<file path="src/rtl/icache_fill_sequencer.sv">
// icache_fill_sequencer
// Collects even/odd bank line misses from fetch-1 and sends them one at a time
// to the single lower-level memory port. Round-robin picks between the banks.
// Each returned line goes back to the icache fill port as a one-cycle strobe.
// While misses are outstanding the sequencer holds fetch stall. On a resteer
// flush it discards queued work, and an in-flight request still completes on
// the memory port but its response is dropped.
//
// Handshake semantics (memory request channel): mem_req_valid rises together
// with a stable mem_req_addr and stays high, address unchanged, until the
// cycle in which mem_req_ready is sampled high; the transfer happens on that
// clock edge and valid falls in the following cycle. Valid is never withdrawn
// early, not even by flush. mem_rsp_valid is a single-cycle strobe that is only
// consumed while waiting for a response and is ignored in every other state.
module icache_fill_sequencer #(
  parameter int XLEN      = 32,
  parameter int CL_SIZE   = 128,
  parameter int CLC_WIDTH = 28
) (
  input  logic                 clk,
  input  logic                 rst,
  input  logic                 miss_even_valid,
  input  logic [CLC_WIDTH-1:0] miss_even_clc,
  input  logic                 miss_odd_valid,
  input  logic [CLC_WIDTH-1:0] miss_odd_clc,
  input  logic                 flush,
  output logic                 mem_req_valid,
  input  logic                 mem_req_ready,
  output logic [XLEN-1:0]      mem_req_addr,
  input  logic                 mem_rsp_valid,
  input  logic [CL_SIZE-1:0]   mem_rsp_data,
  input  logic                 mem_rsp_err,
  output logic                 fill_valid,
  output logic                 fill_odd,
  output logic [CLC_WIDTH-1:0] fill_clc,
  output logic [CL_SIZE-1:0]   fill_data,
  output logic                 fill_err,
  output logic                 stall,
  output logic [31:0]          perf_miss_cycles,
  output logic [1:0]           dbg_state
);

  typedef enum logic [1:0] {
    S_IDLE = 2'd0,
    S_REQ  = 2'd1,
    S_WAIT = 2'd2,
    S_FILL = 2'd3
  } state_t;

  state_t                state;

  // Per-bank pending miss captured from the requester
  logic                  pend_even;
  logic                  pend_odd;
  logic [CLC_WIDTH-1:0]  pend_clc_even;
  logic [CLC_WIDTH-1:0]  pend_clc_odd;

  // Bank granted most recently; reset to odd so even wins the first tie
  logic                  last_grant_odd;

  // The transaction currently owned by the memory port
  logic                  req_odd;
  logic [CLC_WIDTH-1:0]  req_clc;

  // Set by a flush while a request is in flight; its response is thrown away
  logic                  drop;

  // Registered fill strobe before the same-cycle flush gate
  logic                  fill_q;

  logic [31:0]           perf_cnt;

  logic                  busy;
  logic                  inflight_even;
  logic                  inflight_odd;
  logic                  cap_even;
  logic                  cap_odd;
  logic                  grant_any;
  logic                  grant_odd;

  // Capture qualification, round-robin grant choice and fetch stall
  always_comb begin
    busy          = 1'b0;
    inflight_even = 1'b0;
    inflight_odd  = 1'b0;
    cap_even      = 1'b0;
    cap_odd       = 1'b0;
    grant_any     = 1'b0;
    grant_odd     = 1'b0;
    stall         = 1'b0;

    busy          = (state != S_IDLE);
    // A bank is in flight from its grant until the FSM is back in IDLE
    inflight_even = busy & ~req_odd;
    inflight_odd  = busy &  req_odd;

    // Flush wins over a miss presented in the same cycle
    cap_even = miss_even_valid & ~pend_even & ~inflight_even & ~flush;
    cap_odd  = miss_odd_valid  & ~pend_odd  & ~inflight_odd  & ~flush;

    // Grant looks only at registered pend flags, never at this cycle's capture
    grant_any = (pend_even | pend_odd) & ~flush;
    if (pend_even & pend_odd) begin
      grant_odd = ~last_grant_odd;
    end else begin
      grant_odd = pend_odd;
    end

    stall = pend_even | pend_odd | miss_even_valid | miss_odd_valid |
            (busy & ~drop);
  end

  // Main sequencer: miss capture, grant, memory request and fill registers
  always_ff @(posedge clk or negedge rst) begin
    if (!rst) begin
      state          <= S_IDLE;
      pend_even      <= 1'b0;
      pend_odd       <= 1'b0;
      pend_clc_even  <= '0;
      pend_clc_odd   <= '0;
      last_grant_odd <= 1'b1;
      req_odd        <= 1'b0;
      req_clc        <= '0;
      drop           <= 1'b0;
      mem_req_valid  <= 1'b0;
      fill_q         <= 1'b0;
      fill_odd       <= 1'b0;
      fill_clc       <= '0;
      fill_data      <= '0;
      fill_err       <= 1'b0;
    end else begin
      if (flush) begin
        pend_even <= 1'b0;
        pend_odd  <= 1'b0;
      end else begin
        if (cap_even) begin
          pend_even     <= 1'b1;
          pend_clc_even <= miss_even_clc;
        end
        if (cap_odd) begin
          pend_odd     <= 1'b1;
          pend_clc_odd <= miss_odd_clc;
        end
      end

      unique case (state)
        S_IDLE: begin
          if (grant_any) begin
            state          <= S_REQ;
            mem_req_valid  <= 1'b1;
            req_odd        <= grant_odd;
            last_grant_odd <= grant_odd;
            if (grant_odd) begin
              req_clc  <= pend_clc_odd;
              pend_odd <= 1'b0;
            end else begin
              req_clc   <= pend_clc_even;
              pend_even <= 1'b0;
            end
          end
        end

        S_REQ: begin
          if (flush) begin
            drop <= 1'b1;
          end
          if (mem_req_ready) begin
            mem_req_valid <= 1'b0;
            state         <= S_WAIT;
          end
        end

        S_WAIT: begin
          if (mem_rsp_valid) begin
            if (drop | flush) begin
              // Response consumed but discarded; drop is cleared entering IDLE
              state <= S_IDLE;
              drop  <= 1'b0;
            end else begin
              state     <= S_FILL;
              fill_q    <= 1'b1;
              fill_odd  <= req_odd;
              fill_clc  <= req_clc;
              fill_data <= mem_rsp_data;
              fill_err  <= mem_rsp_err;
            end
          end else if (flush) begin
            drop <= 1'b1;
          end
        end

        S_FILL: begin
          fill_q <= 1'b0;
          state  <= S_IDLE;
        end

        default: begin
          state <= S_IDLE;
        end
      endcase
    end
  end

  // Saturating count of cycles in which fetch is stalled
  always_ff @(posedge clk or negedge rst) begin
    if (!rst) begin
      perf_cnt <= '0;
    end else if (stall && (perf_cnt != 32'hFFFF_FFFF)) begin
      perf_cnt <= perf_cnt + 32'd1;
    end
  end

  // A flush arriving during the fill cycle cancels that fill
  assign fill_valid       = fill_q & ~flush;
  assign mem_req_addr     = {req_clc, 4'b0000};
  assign perf_miss_cycles = perf_cnt;
  assign dbg_state        = state;

endmodule

</file>
<file path="config.mk">
export PLATFORM = asap7
export DESIGN_NAME = icache_fill_sequencer
export DESIGN_NICKNAME = d
export VERILOG_FILES = /design/src/rtl/icache_fill_sequencer.sv
export SDC_FILE = /design/constraint.sdc
export NUM_CORES = 1
export LEC_CHECK = 0
export BUFFER_PORTS_ARGS = -buffer_cell BUFx2_ASAP7_75t_R
export CORE_ASPECT_RATIO = 1.25
export CORE_MARGIN = 1.2
export CORE_UTILIZATION = 35
export CORNER = TC
export DETAILED_ROUTE_END_ITERATION = 16
export MAX_ROUTING_LAYER = M5
export RECOVER_POWER = 50
export SETUP_SLACK_MARGIN = 10.0
export SKIP_CTS_REPAIR_TIMING = 1
export SYNTH_ARGS = -nofsm -noshare
export SYNTH_HDL_FRONTEND = slang
export SYNTH_SLANG_ARGS = --single-unit
export TNS_END_PERCENT = 1
</file>
<file path="constraint.sdc">
# times in ps, capacitances in fF
create_clock -name clk -period 430 [get_ports clk]
set_input_delay 86 -clock clk [delete_from_list [all_inputs] [get_ports clk]]
set_output_delay 86 -clock clk [all_outputs]
set_load 2 [all_outputs]
</file>
==> results of run 1 <==
==> worst paths after layout <==
check                                  from               end  slack [ps]  depth (start not counted)
setup / recovery               dbg_state[0]  pend_clc_odd[11]          53                          6
hold / removal             miss_odd_clc[26]  pend_clc_odd[26]          16                          2
setup reg to reg               dbg_state[0]  pend_clc_odd[11]          53                          6
hold reg to reg               mem_req_valid     mem_req_valid          57                          1
max in group asynchronous               rst       req_clc[10]         106                          3
min in group asynchronous               rst     fill_data[56]          37                          2
==> power by group through the flow <==
| stage | combinational [mW] | sequential, mW | clock, mW |
|---|---|---|---|
| final | 1.40 | 1.41 | 0.574 |
| after global routing | 1.47 | 1.43 | 0.608 |
| after CTS | 1.41 | 1.41 | 0.586 |
| after detailed placement | 1.41 | 1.42 | 0 |
| after global placement | 1.40 | 1.42 | 0 |
| after floorplan | 0.926 | 1.40 | 0 |
==> cell usage in the layout (no fill, tap or decap), types with 2 or more instances in the layout <==
cell type    instances
AND2x2             163
AND4x1               2
AO21x1             190
AOI21x1              2
BUFx16f             14
BUFx2              429
BUFx24               2
BUFx3                2
BUFx6f               2
BUFx8                6
DFFASRHQNx1        283
INVx1              228
INVx4                2
NAND2x1             93
NOR2x1              37
OA21x2              94
OAI21x1              9
OR2x2                7
OR3x1               19
OR4x1               13
OR4x2                4
OR5x1                4
TIEHIx1            283
TIELOx1              4
XNOR2x1              3
XNOR2x2             18
==> critical path, cell delays in order, from the launching register on <==
cell and delay (ps):
DFFASRHQNx1 64, BUFx2 39, AO21x1 26, AND4x1 30
BUFx2 106, NOR2x1 35, AO21x1 29
==> layer usage <==
| layer | vias up | track usage [%] | part of all wire [%] |
|---|---|---|---|
| M7 | - | - | 0 |
| M6 | 0 | - | 0 |
| M5 | 0 | 2.22 | 4.2 |
| M4 | 173 | 3.90 | 13 |
| M3 | 919 | 14.8 | 42 |
| M2 | 7236 | 21.0 | 40 |
| M1 | 4866 | - | - |
==> cell type report <==
cell class,count,area [µm²],share of cell area (%)
Clock buffer,24,5.96,2.52
Clock inverter,4,0.539,0.228
Inverter,228,9.97,4.22
Multi-Input combinational cell,665,62.3,26.3
Sequential cell,283,107,45.4
Tap cell,188,5.48,2.32
Tie cell,287,12.6,5.31
Timing Repair Buffer,432,32.4,13.7
==> stage by stage <==
step	instance area, µm²	power [mW]	setup WS, ps	cells
final	236	3.38	53.1	2111
after global routing	236	3.50	37.3	2111
after CTS	237	3.41	63.5	2110
after detailed placement	231	2.83	67.8	2082
after global placement	231	2.82	72.5	2082
after floorplan	197	2.33	88.3	1534
==> sequential cells by signal, indices dropped and copies added, names as in the netlist <==
signal / cells
pend_odd: 1
mem_req_valid: 1
last_grant_odd: 1
fill_err: 1
fill_clc: 28
pend_clc_even: 28
perf_miss_cycles: 32
pend_even: 1
req_odd: 1
req_clc: 28
drop: 1
dbg_state: 2
fill_q: 1
pend_clc_odd: 28
fill_data: 128
fill_odd: 1
==> cell families (layout without fill, tap and decap cells) <==
kind of cell	Yosys count	after routing
xor+xnor	21	21
buf+inv	299	688
simple gates	345	345
compound gates	299	299
flops	283	283
other cells	2	287
==> summary.txt, run 1 <==
Pwr
  • Maximum VDD drop: about 4.1 mV
  • Net Sw Frac: between 30% and 40%
  • Leakage: ~170 nW
  • Flop pwr share: 41.7%
  • Sw power: 1.17 mW
  • Comb pwr share: about two fifths
  • Power Density: around 14,000 nW/µm²
  • Internal Pwr Total: 2.21 mW
  • Clock power share: 17.0%

Worst setup path
  • Crit-path max FO: 57
  • Crit Path Category: register to register
  • Crit. End Element: register
  • Nature of the critical path startpoint: register
  • Worst path arrival time: 454 ps
  • Worst EP required: 507 ps

Die
  • Die area: 645 µm²
  • Die Wd: 23.0 µm
  • Ports: 419
  • Num rows: 94
  • Die height: 28.1 µm
  • Core area: 519 µm²
  • Initial Util: a little over a third

Timing
  • Layout Skew: 9.57 ps
  • Worst-Margin Slew: 407 ps
  • Min Tclk post-route: 377 ps
  • Max Slew Vio Count: 110
  • Max Fclk: 2650 MHz
  • # setup viols final: 0
  • Count of final hold-check violations: 0
  • Post-route setup TNS: 0 ps
  • Crit share post-route: 87.6%
  • Normalized max-slew margin: -27.1%
  • RSZ-0062 raised after global routing: false
  • WHS: ~16 ps

Flow run
  • Max-cap violations: 0

Layout
  • Share of layout cells above drive strength 1: 38.8%
  • Post-Route Utilization: 45.5%
  • ANT cells: 0
  • Fin nets: 2,106
  • Area delta synth->final: 27.9%
  • Fillers: 2,695

CTS
  • Clk buf depth: 3
  • Htree depth: 1
  • CTS tree: built
  • Worst-path clk slew: between 15 and 20 ps
  • CTS buffer count: 17
  • Clk sink count: 283
  • Root Buffer Master: BUFx8
  • Worst-Skew Late Latency: a little under 90 ps

Outcome
  • Violated checks: max-slew violations
  • Outcome: complete, but fails checks

Place
  • Port bufs: 414
  • DP HPWL: 3.47 mm
  • RD Place Congestion: 0.590

Synthesis
  • Post-synthesis xor/xnor area fraction: 1.85%
  • Top-count cell post-synth: DFFASRHQNx1
  • Sequential share of the synthesized area: 58.0%
  • Avg Inst Size Synth: 0.148 µm²
  • Synth top cells by count: DFFASRHQNx1, INVx1, AO21x1, AND2x2, OA21x2
  • Largest family of logic cells by synthesized area: simple AND/OR/NAND/NOR gates
  • Post-synthesis simple-gate area fraction: 16.6%
  • Ys Warns: 1
  • Post-synth top area share: approximately three fifths
  • Compound-Gate Fraction of Synth Area: between 10% and 20%
  • Cell area after synthesis: roughly 180 µm²
  • Adder-Cell Fraction of Synth Area: 0%
  • Synth Register Bits: about 280
  • Synthesized instance count: about 1,200
  • Top cells by area, synth: DFFASRHQNx1, AO21x1, AND2x2
  • Top_reg_cell synth: DFFASRHQNx1
  • Synth cell types: 28
  • Synth async-reset ratio: 100%
  • Largest area contributor in the netlist: DFFASRHQNx1

Detailed routing
  • Via Count: 13,200
  • Post-route DRC: 0
  • DR WL/cell: ~2.2 µm
  • Initial drt markers: 305
  • Via density: 6.25
  • M3 wire length: between 1.5 and 2 mm
  • Wire length on M2: approximately 1.9 mm
  • Routed WL: between 4 and 5 mm
  • First-pass iteration count of the detailed router: 4
  • Routed Antenna Nets: 0
  • WL M4: about 630 µm

GRT
  • Global-route wire length before repair: 7.04 mm
  • Grt ovf: 0
  • GRT Overall Usage: 11.0%
  • Vias in the first global route: 12,000
  • Largest net degree at the start of global routing: 112

Worst hold path
  • Worst min-delay path category: primary input to register
Power figures use the tool's default switching activity.
==> run 2, diff against run 1 <==
Settings changed: GPL_TIMING_DRIVEN set to 0, SETUP_SLACK_MARGIN 10.0 to not set.
==> run 2 against run 1 <==
Against the previous run:
- the run still ends with max-slew violations unresolved
- non-clock buffer count increased by 57
- flip-flop and latch count did not move
- first-iteration DRC count rose by 2.3%
- fmax up 4.1%
- via count rose by 2.4%
- global-route usage is 0.59 points higher
- die area stayed put
- final cell count up 2.7%
- setup slack improved by 15 ps
- total power grew 0.18%
- critical path depth up 3
- sequential power hardly changed
==> summary.txt, run 2 (synthesis gave the netlist of run 1 again) <==
Outcome
  • Outcome: complete, but fails checks
  • Violated checks: max-slew violations

Timing
  • RSZ-0062 raised after global routing: false
  • Max Fclk: 2760 MHz (+4.1%)
  • Post-route setup TNS: 0 ps (unchanged)
  • Max Slew Vio Count: 153 (+39%)
  • Normalized max-slew margin: -29.6% (-2.5 points)
  • Min Tclk post-route: 362 ps (-14.8 ps)
  • Count of final hold-check violations: 0 (unchanged)
  • Crit share post-route: 84.2% (-3.4 points)
  • Post-route worst setup slack: 67.9 ps (+14.8 ps)
  • Layout Skew: 9.54 ps (-0.0337 ps)
  • Worst-Margin Slew: 415 ps (+7.93 ps)
  • # setup viols final: 0 (unchanged)

Detailed routing
  • Post-route DRC: 0 (unchanged)
  • DR WL/cell: 2.24 µm (+1.4%)
  • Routed Antenna Nets: 0 (unchanged)
  • Routed WL: 4.87 mm (+4.2%)
  • Initial drt markers: 312 (+2.3%)
  • Via Count: 13,500 (+2.4%)
  • First-pass iteration count of the detailed router: 4 (unchanged)
  • Via density: 6.23 (-0.36%)

Place
  • Area of placed instances: 234 µm² (+1.7%)
  • Port bufs: 414 (unchanged)
  • Worst slack at placement: 56.7 ps (-11.1 ps)
  • Cells after DPL: 2,139 (+2.7%)
  • DP HPWL: 3.84 mm (+11%)
  • RD Place Congestion: 0.576 (-2.3%)

CTS
  • Worst-Skew Late Latency: 88 ps (about the same)
  • Clk buf depth: 3 (unchanged)
  • Worst-path clk slew: 22 ps (+3 ps)
  • Htree depth: 1 (unchanged)
  • CTS tree: built
  • CTS buffer count: 17 (unchanged)
  • Clk sink count: 283 (unchanged)
  • Root Buffer Master: BUFx8

Pwr
  • Flop pwr share: 41.5% (-0.2 points)
  • Net Sw Frac: 34.4% (-0.15 points)
  • Sw power: 1.16 mW (-0.24%)
  • Internal Pwr Total: 2.22 mW (+0.41%)
  • Comb pwr share: 41.8% (+0.5 points)
  • Leakage: 174 nW (+2.8%)
  • Power Density: 14,100 nW/µm² (-1.4%)
  • Clock power share: 16.7% (-0.3 points)
  • Maximum VDD drop: 5.19 mV (+28%)

Die
  • Ports: 419 (unchanged)
  • Die Wd: 23.0 µm (unchanged)
  • Core area: 519 µm² (unchanged)
  • Num rows: 94 (unchanged)
  • Initial Util: 35.6% (unchanged)
  • Die area: 645 µm² (unchanged)
  • Die height: 28.1 µm (unchanged)

Layout
  • Commonest cells after routing, fill and taps aside: BUFx2, DFFASRHQNx1, TIEHIx1
  • Most flop-heavy register: fill_data
  • Area delta synth->final: 30.0%
  • Fin nets: 2,163 (+2.7%)
  • Share of layout cells above drive strength 1: 40.6% (+1.8 points)
  • ANT cells: 0 (unchanged)
  • Post-Layout Inst Area: 240 µm² (+1.6%)
  • Finished Layout Cells: 2,169 (+2.7%)
  • Post-Route Utilization: 46.3% (+0.74 points)
  • Max FFs per register: 128 (unchanged)
  • Commonest non-fill, non-tap cell in the layout: BUFx2

Worst setup path
  • Worst R2R Setup Slack: 68 ps (+15 ps)
  • Crit Path Category: register to register
  • Worst r2r src: dbg_state[1]
  • R2R Path End: fill_data[60]
  • Worst EP required: 495 ps (-13 ps)
  • Nature of the critical path startpoint: register
  • Crit-path max FO: 10 (-82%)
  • Cells on worst reg2reg path: 9 (+3)
  • Worst path arrival time: 427 ps (-27 ps)
  • Crit. End Element: register

GRT
  • Grt ovf: 0 (unchanged)
  • Largest net degree at the start of global routing: 94 (-16%)
  • Vias in the first global route: 12,500 (+4.4%)
  • Global-route wire length before repair: 7.34 mm (+4.2%)
  • GRT Overall Usage: 11.6% (+0.59 points)

Flow run
  • Max-cap violations: 0 (unchanged)

Worst hold path
  • Worst Hold Path Cells: 2 (unchanged)
  • Hold Path End: pend_clc_odd[25]
  • Hold_sp: miss_odd_clc[25]
  • Worst min-delay path category: primary input to register
[run 2: how the worst max path moves through the flow]
stage | depth (start not counted) | slack [ps] | from | endpoint
floorplan | 7 | 88 | perf_miss_cycles[10] | perf_miss_cycles[26]
global placement | 1 | -404 | rst | last_grant_odd
detailed placement | 8 | 57 | flush | fill_data[32]
CTS | 9 | 62 | dbg_state[1] | fill_data[20]
global route | 4 | 40 | rst | last_grant_odd
finish | 9 | 68 | dbg_state[1] | fill_data[60]
[run 2: power groups by stage]
stage | clock [mW] | combinational (mW) | sequential [mW]
floorplan | 0 | 0.926 | 1.40
global placement | 0 | 1.41 | 1.43
detailed placement | 0 | 1.42 | 1.42
CTS | 0.578 | 1.43 | 1.40
global route | 0.600 | 1.49 | 1.42
finish | 0.565 | 1.41 | 1.40
[run 2: layout make-up]
| cell class | count | area (µm²) |
|---|---|---|
| fill | 2725 | 279 |
| sequential | 283 | 107 |
| multi-input combinational | 665 | 62.3 |
| timing repair buffer | 418 | 30.9 |
| tie | 287 | 12.6 |
| inverter | 228 | 9.97 |
| clock buffer | 26 | 6.14 |
| tap | 188 | 5.48 |
| buffer | 71 | 5.25 |
| clock inverter | 3 | 0.496 |
[run 2: worst max-delay path, cell delays in order (launching register included)]
cell and delay, ps:
DFFASRHQNx1 64, BUFx2 38, INVx1 17, AND2x2 22, AND4x1 30, BUFx2 32, BUFx2 46, BUFx2 42
AND2x2 27, AO21x1 16
[run 2: per-stage QoR]
step                hold WS, ps  power [mW]
floorplan                  54.8        2.33
global placement           56.5        2.84
detailed placement         57.2        2.84
CTS                       -4.90        3.41
global route               13.3        3.51
finish                     16.0        3.38
[run 2: layer usage]
layer  track usage, %  vias to the layer above  routed length [µm]
M7                  -                        -                   0
M6                  -                        0                   0
M5               2.51                        0                 215
M4               3.00                      168                 589
M3               16.2                      928                2100
M2               22.2                     7429                1970
M1                  -                     4983                   -
==> run 3, diff against run 2 <==
Clock period 430 ps to 305 ps, I/O delays scaled along.
==> run 3 against run 2 <==
Against the previous run:
- the flow finishes with violations (negative setup slack)
- hold slack got worse by 7.9 ps
- count of clock-buffer cells in the layout down 3
- sequential power increased by 41%
- fmax rose by 7.6%
- flip-flop and latch count stayed put
- sequential share of layout area down 1.1 points
- clock power grew 42%
- final cell count rose by 3.1%
- combinational power rose by 43%
- via count shrank 0.38%
- wire length down 2.1%
- core utilization rose by 1.2 points
==> summary.txt, run 3 (synthesis gave the netlist of run 1 again) <==
Detailed routing
  • WL M4: 502 µm (-15%)
  • Post-route DRC: 0 (unchanged)
  • M3 wire length: 2.21 mm (+5.5%)
  • Wire length on M2: 1.82 mm (-7.2%)
  • Initial drt markers: 296 (-5.1%)
  • Via density: 6.02 (-3.4%)
  • Routed WL: 4.77 mm (-2.1%)
  • DR WL/cell: 2.13 µm (-5.1%)
  • Via Count: 13,500 (-0.38%)
  • First-pass iteration count of the detailed router: 4 (unchanged)
  • Routed Antenna Nets: 0 (unchanged)

Worst setup path
  • Delay of the slowest cell on the worst path: 76 ps (+12 ps)
  • Cell Chain, Critical Path: OR3x1 > OR4x1 > OR4x1 > OR3x1 > BUFx6f > OR4x2 > XNOR2x1
  • Worst EP required: 370 ps (-125 ps)
  • Crit path buf inv count: 1 (-4)
  • Slowest stage cell, crit path: DFFASRHQNx1
  • Crit Path Category: register to register
  • Nature of the critical path startpoint: register
  • Worst path arrival time: 402 ps (-25 ps)
  • Crit. End Element: register
  • Crit-path max FO: 10 (unchanged)
  • Worst path top cell family by delay: simple AND/OR/NAND/NOR gates

Timing
  • Post-route worst setup slack: -31.7 ps (-99.6 ps)
  • Post-route setup TNS: -1144 ps (-1144 ps)
  • Normalized max-slew margin: 2.17% (+32 points)
  • RSZ-0062 raised after global routing: true
  • Min Tclk post-route: 337 ps (-25.4 ps)
  • # setup viols final: 155 (+155)
  • Count of final hold-check violations: 0 (unchanged)
  • Layout Skew: 7.84 ps (-1.70 ps)
  • Worst-Margin Slew: 313 ps (-102 ps)
  • Max Slew Vio Count: 0 (-100%)
  • WHS: 8.13 ps (-7.85 ps)
  • Crit share post-route: 110% (+26 points)
  • Max Fclk: 2970 MHz (+7.6%)

Pwr
  • Final Power: 4.79 mW (+41%)
  • Power Density: 19,400 nW/µm² (+38%)
  • Leakage: 184 nW (+5.5%)
  • Maximum VDD drop: 5.48 mV (+5.7%)

Flow run
  • Max-cap violations: 0 (unchanged)

Die
  • Die Wd: 23.0 µm (unchanged)
  • Num rows: 94 (unchanged)
  • Ports: 419 (unchanged)
  • Core area: 519 µm² (unchanged)
  • Initial Util: 35.6% (unchanged)
  • Die area: 645 µm² (unchanged)
  • Die height: 28.1 µm (unchanged)

Worst hold path
  • Worst min-delay path category: primary input to register

Place
  • Worst slack at placement: -62.7 ps (-119 ps)
  • Port bufs: 414 (unchanged)
  • Cells after DPL: 2,139 (unchanged)
  • DP HPWL: 3.80 mm (-1.1%)
  • RD Place Congestion: 0.595 (+3.3%)
  • Area of placed instances: 234 µm² (unchanged)

Layout
  • Post-Layout Inst Area: 247 µm² (+2.6%)
  • Fin nets: 2,231 (+3.1%)
  • Max FFs per register: 128 (unchanged)
  • Commonest cells after routing, fill and taps aside: BUFx2, DFFASRHQNx1, TIEHIx1
  • Share of layout cells above drive strength 1: 42.6% (+2.0 points)
  • Post-Route Utilization: 47.5% (+1.2 points)
  • Finished Layout Cells: 2,237 (+3.1%)
  • Area delta synth->final: 33.4%
  • Commonest non-fill, non-tap cell in the layout: BUFx2
  • ANT cells: 0 (unchanged)
  • Most flop-heavy register: fill_data

CTS
  • Clk sink count: 283 (unchanged)
  • CTS tree: built
  • Htree depth: 1 (unchanged)
  • Worst-Skew Late Latency: 86 ps (-2 ps)
  • Clk buf depth: 3 (unchanged)
  • Root Buffer Master: BUFx8
  • CTS buffer count: 17 (unchanged)
  • Worst-path clk slew: 16 ps (-6 ps)

Outcome
  • Outcome: complete, but fails checks
  • Violated checks: negative setup slack

GRT
  • Vias in the first global route: 12,200 (-2.9%)
  • GRT Overall Usage: 11.2% (-0.36 points)
  • Grt ovf: 0 (unchanged)
  • M2 Use GR: 19.7% (-2.5 points)
  • Largest net degree at the start of global routing: 93 (-1.1%)
  • Global-route wire length before repair: 7.08 mm (-3.6%)
  • Gr busiest metal: M2
  • GRT M4 Usage: 3.19% (+0.18 points)
  • Routing usage on M3: 16.9% (+0.72 points)
[run 3: cell type report]
cell class                 count  area [µm²]
inverter                     228        9.97
clock buffer                  23        6.02
buffer                        71        6.31
multi-input combinational    665        62.4
fill                        2698         273
timing repair buffer         486        36.0
tap                          188        5.48
tie                          287        12.6
sequential                   283         107
clock inverter                 6       0.467
[run 3: layer usage]
metal	share of wire, %	vias to the layer above
M7	0	-
M6	0	0
M5	4.7	0
M4	11	190
M3	46	807
M2	38	7342
M1	-	5117
[run 3: worst paths after layout]
kind	depth (start not counted)	endpoint	slack, ps	from
min in group asynchronous	3	req_clc[0]	58	rst
worst max-delay path	7	perf_miss_cycles[29]	-32	perf_miss_cycles[9]
worst max register to register	7	perf_miss_cycles[29]	-32	perf_miss_cycles[9]
worst min register to register	1	mem_req_valid	56	mem_req_valid
worst min-delay path	3	mem_req_valid	8	mem_req_ready
max in group asynchronous	5	fill_data[89]	-14	rst
[run 3: power by group]
group          internal [mW]  switching, mW  total [mW]  leakage, nW
clock                  0.420          0.380       0.800         9.79
sequential              1.75          0.231        1.98         47.9
combinational          0.982           1.02        2.01          126
[run 3: worst register-to-register path: cells and delay by family (launching register included)]
family,cells,stage delay [ps]
XOR/XNOR,1,14
buffers and inverters,1,23
flip-flops,1,76
AND/OR/NAND/NOR,5,204
